==> src/rtl/serial_addsub_n.sv <==
// Bit-serial WIDTH-bit adder/subtractor (LSB first, one bit per clock).
// Latency: done pulses WIDTH edges after the edge that accepts start; next start is accepted WIDTH+2 edges later.
// Backpressure: start is honoured only in IDLE; pulses while busy or done are dropped.
module serial_addsub_n #(
    parameter int WIDTH = 8
) (
    input  logic             clock,
    input  logic             reset,
    input  logic             start,
    input  logic             sub,
    input  logic [WIDTH-1:0] DA,
    input  logic [WIDTH-1:0] DB,
    input  logic             Cin1,
    output logic             busy,
    output logic             done,
    output logic [WIDTH-1:0] Sum,
    output logic             Cout,
    output logic             Ovf
);

    localparam int CW = $clog2(WIDTH + 1);

    typedef enum logic [1:0] {
        S_IDLE  = 2'd0,
        S_SHIFT = 2'd1,
        S_DONE  = 2'd2
    } state_t;

    state_t           r_state;
    state_t           w_next;
    logic [WIDTH-1:0] r_a;
    logic [WIDTH-1:0] r_b;
    logic [WIDTH-1:0] r_sum;
    logic             r_carry;
    logic             r_cout;
    logic             r_ovf;
    logic [CW-1:0]    r_cnt;

    logic             w_accept;
    logic             w_last;
    logic             w_s;
    logic             w_carry_nx;

    // Only an idle block takes a new operation.
    assign w_accept   = (r_state == S_IDLE) && start;
    // Counter value WIDTH-1 means this edge consumes the MSB.
    assign w_last     = (r_state == S_SHIFT) && (r_cnt == CW'(WIDTH - 1));
    // One full-adder slice over the current LSBs.
    assign w_s        = r_a[0] ^ r_b[0] ^ r_carry;
    assign w_carry_nx = (r_a[0] & r_b[0]) | (r_a[0] & r_carry) | (r_b[0] & r_carry);

    assign Sum  = r_sum;
    assign Cout = r_cout;
    assign Ovf  = r_ovf;

    // State register.
    always_ff @(posedge clock or posedge reset) begin
        if (reset) begin
            r_state <= S_IDLE;
        end else begin
            r_state <= w_next;
        end
    end

    // Next-state decode; busy/done follow the state directly.
    always_comb begin
        w_next = r_state;
        busy   = 1'b0;
        done   = 1'b0;
        case (r_state)
            S_IDLE: begin
                if (start) begin
                    w_next = S_SHIFT;
                end
            end
            S_SHIFT: begin
                busy = 1'b1;
                if (w_last) begin
                    w_next = S_DONE;
                end
            end
            S_DONE: begin
                done   = 1'b1;
                w_next = S_IDLE;
            end
            default: begin
                w_next = S_IDLE;
            end
        endcase
    end

    // Operand load on accept, then one serial bit per edge while shifting.
    // Subtract is A + ~B + 1, so the stored carry seeds the +1.
    always_ff @(posedge clock or posedge reset) begin
        if (reset) begin
            r_a     <= '0;
            r_b     <= '0;
            r_sum   <= '0;
            r_carry <= 1'b0;
            r_cnt   <= '0;
            r_cout  <= 1'b0;
            r_ovf   <= 1'b0;
        end else if (w_accept) begin
            r_a     <= DA;
            r_b     <= sub ? ~DB : DB;
            r_carry <= sub ? 1'b1 : Cin1;
            r_cnt   <= '0;
            r_sum   <= '0;
        end else if (r_state == S_SHIFT) begin
            r_a     <= r_a >> 1;
            r_b     <= r_b >> 1;
            r_carry <= w_carry_nx;
            r_sum   <= {w_s, r_sum[WIDTH-1:1]};
            r_cnt   <= r_cnt + CW'(1);
            if (w_last) begin
                // Signed overflow: carry into the MSB differs from carry out of it.
                r_cout <= w_carry_nx;
                r_ovf  <= r_carry ^ w_carry_nx;
            end
        end
    end

endmodule

==> config.mk <==
export PLATFORM = asap7
export DESIGN_NAME = serial_addsub_n
export DESIGN_NICKNAME = d
export VERILOG_FILES = /design/src/rtl/serial_addsub_n.sv
export SDC_FILE = /design/constraint.sdc
export NUM_CORES = 1
export LEC_CHECK = 0
export BUFFER_PORTS_ARGS = -buffer_cell BUFx2_ASAP7_75t_R
export CORE_ASPECT_RATIO = 0.75
export CORE_MARGIN = 1
export CORE_UTILIZATION = 55
export CORNER = WC
export CTS_BUF_LIST = BUFx16f_ASAP7_75t_R
export DETAILED_ROUTE_END_ITERATION = 10
export PLACE_DENSITY = 0.86
export SLEW_MARGIN = 20
export SYNTH_ARGS = -nofsm -noshare
export SYNTH_HDL_FRONTEND = slang
export SYNTH_SLANG_ARGS = --single-unit
==> constraint.sdc <==
# times in ps, capacitances in fF
create_clock -name clock -period 630 [get_ports clock]
set_input_delay 126 -clock clock [delete_from_list [all_inputs] [get_ports clock]]
set_output_delay 126 -clock clock [all_outputs]
set_load 2 [all_outputs]
==> results of run 1 <==
## layout by cell type (no fill, tap or decap), types with 4 or more instances in the layout
master / n
DFFASRHQNx1: 33
TIEHIx1: 33
BUFx2: 33
INVx1: 28
AND3x1: 20
AO21x1: 19
INVx2: 12
OA222x2: 8
XOR2x2: 6
AOI211x1: 5
BUFx16f: 5
OR3x1: 4
AND2x2: 4
OAI21x1: 4
## through the flow
| step | total power, mW | instances | hold slack, ps | area, um2 |
|---|---|---|---|---|
| CTS | 0.268 | 275 | 101 | 31.1 |
| global route | 0.277 | 275 | 105 | 31.1 |
| detailed placement | 0.203 | 267 | 99.8 | 29.3 |
| floorplan | 0.189 | 202 | 94.9 | 26.7 |
| finish | 0.267 | 275 | 102 | 31.1 |
| global placement | 0.201 | 267 | 98.9 | 29.3 |
## power breakdown
group / switching (mW) / internal (mW)
Combinational: 0.0567 / 0.0549
Clock: 0.0207 / 0.0436
Sequential: 0.0130 / 0.0782
Total: 0.0904 / 0.177
## final cells by class
class | instances | area [um2] | share of cell area [%]
Multi-Input combinational cell | 87 | 9.84 | 31.6
Timing Repair Buffer | 33 | 2.41 | 7.74
Tie cell | 33 | 1.44 | 4.64
Clock inverter | 3 | 0.175 | 0.563
Clock buffer | 5 | 1.60 | 5.16
Inverter | 39 | 1.90 | 6.09
Sequential cell | 33 | 12.5 | 40.2
Tap cell | 42 | 1.22 | 3.94
## tightest hold or removal path, delay by kind of cell, from the launching register on
family	cells	cell delay (ps)
DFF	1	79
AOI/OAI and AO/OA	1	13
and+or+nand+nor	1	30
## flip-flops by register name, indices dropped and copies added (netlist names)
name / cells
r_state: 2
r_cnt: 4
Sum: 8
r_a: 8
r_carry: 1
Cout: 1
Ovf: 1
r_b: 8
## logic make-up after synthesis
group | Yosys count
AND/OR/NAND/NOR | 36
AO/OA/AOI/OAI | 41
adder cells (fa/ha/maj) | 1
other | 1
XOR/XNOR | 9
flip-flops | 33
buffers and inverters | 49
## layer usage
layer	wire length (um)	GRT usage [%]	vias to the layer above
M6	0	0	0
M7	0	0	-
M3	200	14.3	117
M1	-	-	645
M2	158	16.0	916
M4	52	3.49	19
M5	15	3.29	0
## path summary, 6_finish.rpt
path	start	to	slack [ps]
min in group asynchronous	reset	Sum[2]	131
worst min register to register	r_b[7]	r_b[7]	102
max in group asynchronous	reset	r_b[5]	459
worst min-delay path	r_b[7]	r_b[7]	102
worst max-delay path	r_state[0]	busy	171
worst max register to register	r_state[1]	r_a[7]	193
==> flow_summary.toml, run 1 <==
[yosys]
yosys.area_share.simple_pct = 12.8
synth_commonest_cells = "33 x DFFASRHQNx1, 29 x INVx1, 20 x AND3x1, 19 x AO21x1"
ys.flop_type = "DFFASRHQNx1"
yosysTopAreaCell = "DFFASRHQNx1"
syn_area_um2 = 25.3
yosys.area_share.adder_pct = 0.806
synth_compound_area_share_pct = 19.6
postSynthCellCount = 170
ys_seq_area_share_pct = 49.4
synthArstFlopShare_pct = 100
synth_top_area_share_pct = 49.4
synth_xor_area_share_pct = 5.70
ys_seq_elements = 33
syn_avg_cell_area_um2 = 0.149
ys_types = 26
synth.most_common_cell = "DFFASRHQNx1"
synth_top_cells_by_area = "DFFASRHQNx1 49%, AND3x1 6.9%, AO21x1 6.6%, OA222x2 5.5%, INVx1 5.0%"
synth_comb_area_leader = "compound AO/OA/AOI/OAI gates"
ys_warn_count = 1

[floorplan]
placementRows = 21
io_pins = 33
die-area_um2 = 77.4
die_x_um = 9.83
core-area_um2 = 44.1
start_util_pct = 57.4
die_height_um = 7.88

[worst_hold_path]
hold_path_depth = 2
min_path_type = "reg -> reg"

[setup_path]
endpoint_kind = "output pin"
crit_required_ps = 504
worstRegToRegCells = 4
cp_max_fo = 15
criticalPathCategory = "reg -> out"
cpPeakStageDelay_ps = 113
path_cells = "INVx3 > NAND2x2 > INVx2 > BUFx2"
crit_cells = 4
cp_data_arrival_time_ps = 333
crit_family = "buffers and inverters"
critical_path_buf_inv_count = 3
cp_slowest_cell = "DFFASRHQNx1"
startpoint_type = "flip-flop"

[clocking]
clk_latency_ps = 55
root_buffer = "BUFx16f"
postCtsHoldBufs = 0
cts_max_level = 2
cts_resized = 0
numCtsBuffers = 5
cts_tree = "done"
post-cts-setup-buffers = 0
clk_pin_slew_worst_paths_ps = 14
clock_sinks = 33
clockBufferDepth = 2

[run_status]
status = "finished clean"

[global_routing]
track_usage_pct = 7.47
grt_max_degree = 34
grt.overflow.total = 0
grt_pass1_vias = 1663
grt_first_pass_wirelength_um = 720

[sta]
max_freq_ghz = 2.18
setup_violations = 0
slew_headroom_pct = 30.5
fin_crit_ps = 459
setup_tns_ps = 0
min_period_over_period_pct = 72.9
fin_ws_ps = 171
worst_slew_pin_slew_ps = 223
maxSlewViolCount = 0
finalHoldViolCount = 0
skew_ps = 2.77
rsz0062_at_grt = "false"

[finish]
area_growth_pct = 22.9
nNetsFinal = 254
antenna_cells = 0
fillCellCount = 255
drive_gt1_share_pct = 33.9
fin_util_pct = 70.5

[placed_design]
place_ws_ps = 197
port-buffer-count = 32
gp_congestion = 0.501
place_hpwl_um = 300

[pwr]
peakVddDrop_mv = 3.29
cellPowerDensity_nw_per_um2 = 8600
leakagePower_nw = 286

[detailed_routing]
drt-pass1-iter-count = 3
drt_iter0_markers = 46
num_vias = 1697
vias_per_cell = 6.17
drc = 0
detail-route-antenna-nets = 0
wl_per_cell_um = 1.55
drt_wl_total_um = 426

[job]
drv_cap = 0
Power figures use the tool's default switching activity.
==> run 2: changes to the inputs <==
- CORE_UTILIZATION: 55 -> 51
- PLACE_DENSITY: 0.86 -> 0.84
- clock period: 630 -> 380 ps (I/O delays scaled with it)
==> run 2 against run 1 <==
Effect of this change:
- non-clock buffer count grew 9
- clock power is 61% higher
- first-iteration DRC count is 57% lower
- die area up 6.0%
- sequential power up 63%
- global-route usage is 0.58 points lower
- via count increased by 0.71%
- final cell count rose by 3.6%
- worst hold slack worse by 49 ps
- clock skew is 0.67 ps higher
==> flow_summary.toml, run 2 (synthesized netlist as in run 1, its figures left out) <==
[sta]
min_period_over_period_pct = 96.5
rsz0062_at_grt = "false"
slew_headroom_pct = 31.5
fin_crit_ps = 367
maxSlewViolCount = 0
worst_slew_pin_slew_ps = 219
setup_violations = 0
skew_ps = 3.44
finalHoldViolCount = 0
max_freq_ghz = 2.73
setup_tns_ps = 0
hold_ws_ps = 53.0
fin_ws_ps = 13.2

[pwr]
p_sw_mw = 0.150
peakVddDrop_mv = 6.33
power.total_mw = 0.449
switching_share_pct = 33.4
p_comb_share_pct = 43.8
p_int_mw = 0.299
leakagePower_nw = 300
cellPowerDensity_nw_per_um2 = 14100
clkPwrFrac_pct = 23.1
sequentialPowerShare_pct = 33.1

[clocking]
clock_sinks = 33
postCtsHoldBufs = 0
clk_pin_slew_worst_paths_ps = 14
clk_latency_ps = 56
cts_max_level = 2
numCtsBuffers = 5
clockBufferDepth = 2
cts_tree = "done"
root_buffer = "BUFx16f"

[floorplan]
core-area_um2 = 48.1
die_height_um = 8.10
placementRows = 22
die_x_um = 10.1
die-area_um2 = 82.1
io_pins = 33
start_util_pct = 52.6

[finish]
fin_cells = 285
layout_commonest_cell = "BUFx2"
final_area_um2 = 31.8
antenna_cells = 0
fin_util_pct = 66.2
area_growth_pct = 25.7
final_cell_mix = "39 x BUFx2, 33 x DFFASRHQNx1, 33 x TIEHIx1"
nNetsFinal = 263
fillCellCount = 249
drive_gt1_share_pct = 35.7

[detailed_routing]
wl_per_cell_um = 1.49
drt-pass1-iter-count = 2
drt_wl_total_um = 425
detail-route-antenna-nets = 0
drt_iter0_markers = 20
drc = 0
vias_per_cell = 6.00
num_vias = 1709

[setup_path]
cp_max_fo = 15
cpPeakStageDelay_ps = 103
startpoint_type = "flip-flop"
crit_required_ps = 304
criticalPathCategory = "reg -> out"
cp_data_arrival_time_ps = 291
endpoint_kind = "output pin"
cp_slowest_cell = "DFFASRHQNx1"
cp_common_cell = "INVx3"
path_cells = "INVx3 > NAND2x2 > INVx3 > BUFx2"

[placed_design]
place_ws_ps = 29.2
placed_cell_area_um2 = 29.8
place_hpwl_um = 298
dp.cells = 274
port-buffer-count = 32
gp_congestion = 0.470

[global_routing]
track_usage_pct = 6.89
grt_max_degree = 34
grt.overflow.total = 0
grt_first_pass_wirelength_um = 700
grt_pass1_vias = 1616

[worst_hold_path]
min_path_type = "in -> reg"

[job]
drv_cap = 0

[run_status]
status = "finished clean"
## run 2: power by group through the flow
stage	Clock [mW]	Combinational, mW	Sequential, mW
2_1_floorplan	0	0.165	0.148
6_report	0.104	0.197	0.149
5_1_grt	0.108	0.207	0.150
3_5_place_dp	0	0.191	0.150
3_3_place_gp	0	0.188	0.150
4_1_cts	0.105	0.194	0.149
## run 2: routing by layer
metal | up-vias | routed length (um) | GRT usage, %
M1 | 662 | - | -
M2 | 922 | 154 | 14.6
M3 | 106 | 195 | 12.5
M4 | 19 | 56 | 4.04
M5 | 0 | 18 | 3.16
M6 | 0 | 0 | 0
M7 | - | 0 | 0
## run 2: critical path: cells and delay by family, from the launching register on
kind / cells / cell delay [ps]
buffers and inverters: 3 / 110
AND/OR/NAND/NOR: 1 / 20
flip-flops: 1 / 103
## run 2: final cells by class
cell class	instances	area, um2	share of cell area (%)
tie cells	33	1.44	4.54
clock buffers	5	1.60	5.04
well taps	44	1.28	4.03
repair buffers	42	3.13	9.85
multi-input cells	87	9.84	30.9
clock inverters	2	0.102	0.321
inverters	39	1.91	6.00
flip-flops and latches	33	12.5	39.3
## run 2: final timing paths
| path | end | from | cells past startpoint | slack [ps] |
|---|---|---|---|---|
| worst max-delay path | busy | r_state[0] | 4 | 13 |
| worst min-delay path | r_a[7] | DA[7] | 2 | 53 |
| worst max register to register | r_carry | r_state[0] | 6 | 26 |
| worst min register to register | r_b[7] | r_b[7] | 2 | 101 |
| max in group asynchronous | r_b[4] | reset | 2 | 255 |
| min in group asynchronous | Sum[0] | reset | 2 | 79 |
## run 2: what timing repair did
item	4_1_cts	5_1_grt
setup buffers	1	3
pin swaps	0	0
gates resized for setup	1	0
endpoints found under the setup margin	1	1
==> run 3: changes to the inputs <==
- CORE_UTILIZATION: 51 -> 55
- PLACE_DENSITY: 0.84 -> 0.86
- clock period: 380 -> 385 ps (I/O delays scaled with it)
==> run 3 against run 2 <==
Effect of this change:
- combinational power about the same
- core utilization is 6.3 points higher
- clock power is essentially flat
- worst hold slack improved by 3.5 ps
- largest power group unchanged
==> flow_summary.toml, run 3 (synthesized netlist as in run 1, its figures left out) <==
[sta]
finalHoldViolCount = 0
rsz0062_at_grt = "false"
worst_slew_pin_slew_ps = 215
fin_crit_ps = 370
setup_violations = 0
maxSlewViolCount = 0
setup_tns_ps = 0
max_freq_ghz = 2.70
slew_headroom_pct = 32.7
min_period_over_period_pct = 96.1
skew_ps = 3.03

[clocking]
clockBufferDepth = 2
numCtsBuffers = 5
clk_latency_ps = 55
clk_pin_slew_worst_paths_ps = 14
clock_sinks = 33
cts_max_level = 2
root_buffer = "BUFx16f"
cts_tree = "done"

[floorplan]
io_pins = 33
die_height_um = 7.88
core-area_um2 = 44.1
placementRows = 21
start_util_pct = 57.4
die-area_um2 = 77.4
die_x_um = 9.83

[finish]
fillCellCount = 229
fin_util_pct = 72.5
area_growth_pct = 26.3
drive_gt1_share_pct = 36.9
layout_commonest_cell = "BUFx2"
nNetsFinal = 265
final_cell_mix = "43 x BUFx2, 33 x DFFASRHQNx1, 33 x TIEHIx1"
antenna_cells = 0

[setup_path]
endpoint_kind = "output pin"
crit_family = "flip-flops"
crit_required_ps = 308
critical_path_buf_inv_count = 2
criticalPathCategory = "reg -> out"
cp_max_fo = 15
cp_data_arrival_time_ps = 293
cpPeakStageDelay_ps = 117
path_cells = "NAND2x2 > INVx3 > BUFx2"
startpoint_type = "flip-flop"
cp_slowest_cell = "DFFASRHQNx1"

[detailed_routing]
route.m3.wl_um = 204
vias_per_cell = 6.14
drt-pass1-iter-count = 3
detail-route-antenna-nets = 0
drt_iter0_markers = 51
drc = 0
wl_m2_um = 172
wl_per_cell_um = 1.53
wl_m4_um = 46
drt_wl_total_um = 437
num_vias = 1756

[worst_hold_path]
min_path_type = "in -> reg"

[run_status]
status = "finished clean"

[placed_design]
port-buffer-count = 32
place_hpwl_um = 307
gp_congestion = 0.501

[global_routing]
grt_pass1_vias = 1648
grt.overflow.total = 0
track_usage_pct = 7.45
grt_max_degree = 34
grt_first_pass_wirelength_um = 723

[pwr]
cellPowerDensity_nw_per_um2 = 14100
leakagePower_nw = 300
power.total_mw = 0.450
peakVddDrop_mv = 5.31

[job]
drv_cap = 0
[run 3: changes by cell type in the layout (fill, tap and decap cells not counted)]
cell / change
INVx2: +2
BUFx3: -2
BUFx2: +4
INVx1: -1
[run 3: path summary, 6_finish.rpt]
check,start,endpoint,slack (ps),cells past startpoint
max in group asynchronous,reset,r_a[7],260,2
setup reg to reg,r_state[1],r_a[3],36,5
hold reg to reg,Sum[7],Sum[7],103,2
min in group asynchronous,reset,Sum[3],81,2
setup / recovery,r_state[1],busy,15,3
hold / removal,DA[7],r_a[7],56,2
[run 3: area by class of cell]
cell class,count,area (um2),area share [%]
Inverter,39,1.91,5.98
Clock buffer,5,1.60,5.02
Sequential cell,33,12.5,39.1
Tap cell,42,1.22,3.83
Tie cell,33,1.44,4.52
Clock inverter,3,0.175,0.547
Timing Repair Buffer,44,3.25,10.2
Multi-Input combinational cell,87,9.84,30.8
[run 3: repair_timing]
action                     in CTS  in global routing
pin swaps                       0                  0
setup endpoints to repair       1                  1
hold buffers                    0                  0
setup buffers                   1                  4
gates resized for setup         1                  0
[run 3: metal layers]
layer	global-route usage (%)	up-vias	part of all wire (%)
M6	0	0	0
M2	16.8	957	39
M4	3.39	19	11
M5	2.66	0	3.0
M1	-	667	-
M3	14.0	113	47
M7	0	-	0
[run 3: where the power goes]
part	internal [mW]	switching (mW)
logic	0.0987	0.0999
registers	0.128	0.0179
clock network	0.0714	0.0335
[run 3: worst reg2reg max path, delay by kind of cell, from the launching register on]
kind	cells	stage delay (ps)
AO/OA/AOI/OAI	1	56
buffers and inverters	3	101
flip-flops	1	111
AND/OR/NAND/NOR	1	49
[run 3: per-stage QoR]
step,worst slack (ps),instances,hold slack [ps],area [um2]
6_report,15.2,286,56.4,32.0
5_1_grt,5.07,286,57.1,32.0
4_1_cts,5.08,282,55.9,31.7
3_5_place_dp,27.1,273,102,29.8
3_3_place_gp,36.8,273,99.6,29.8
2_1_floorplan,47.0,202,87.6,26.7
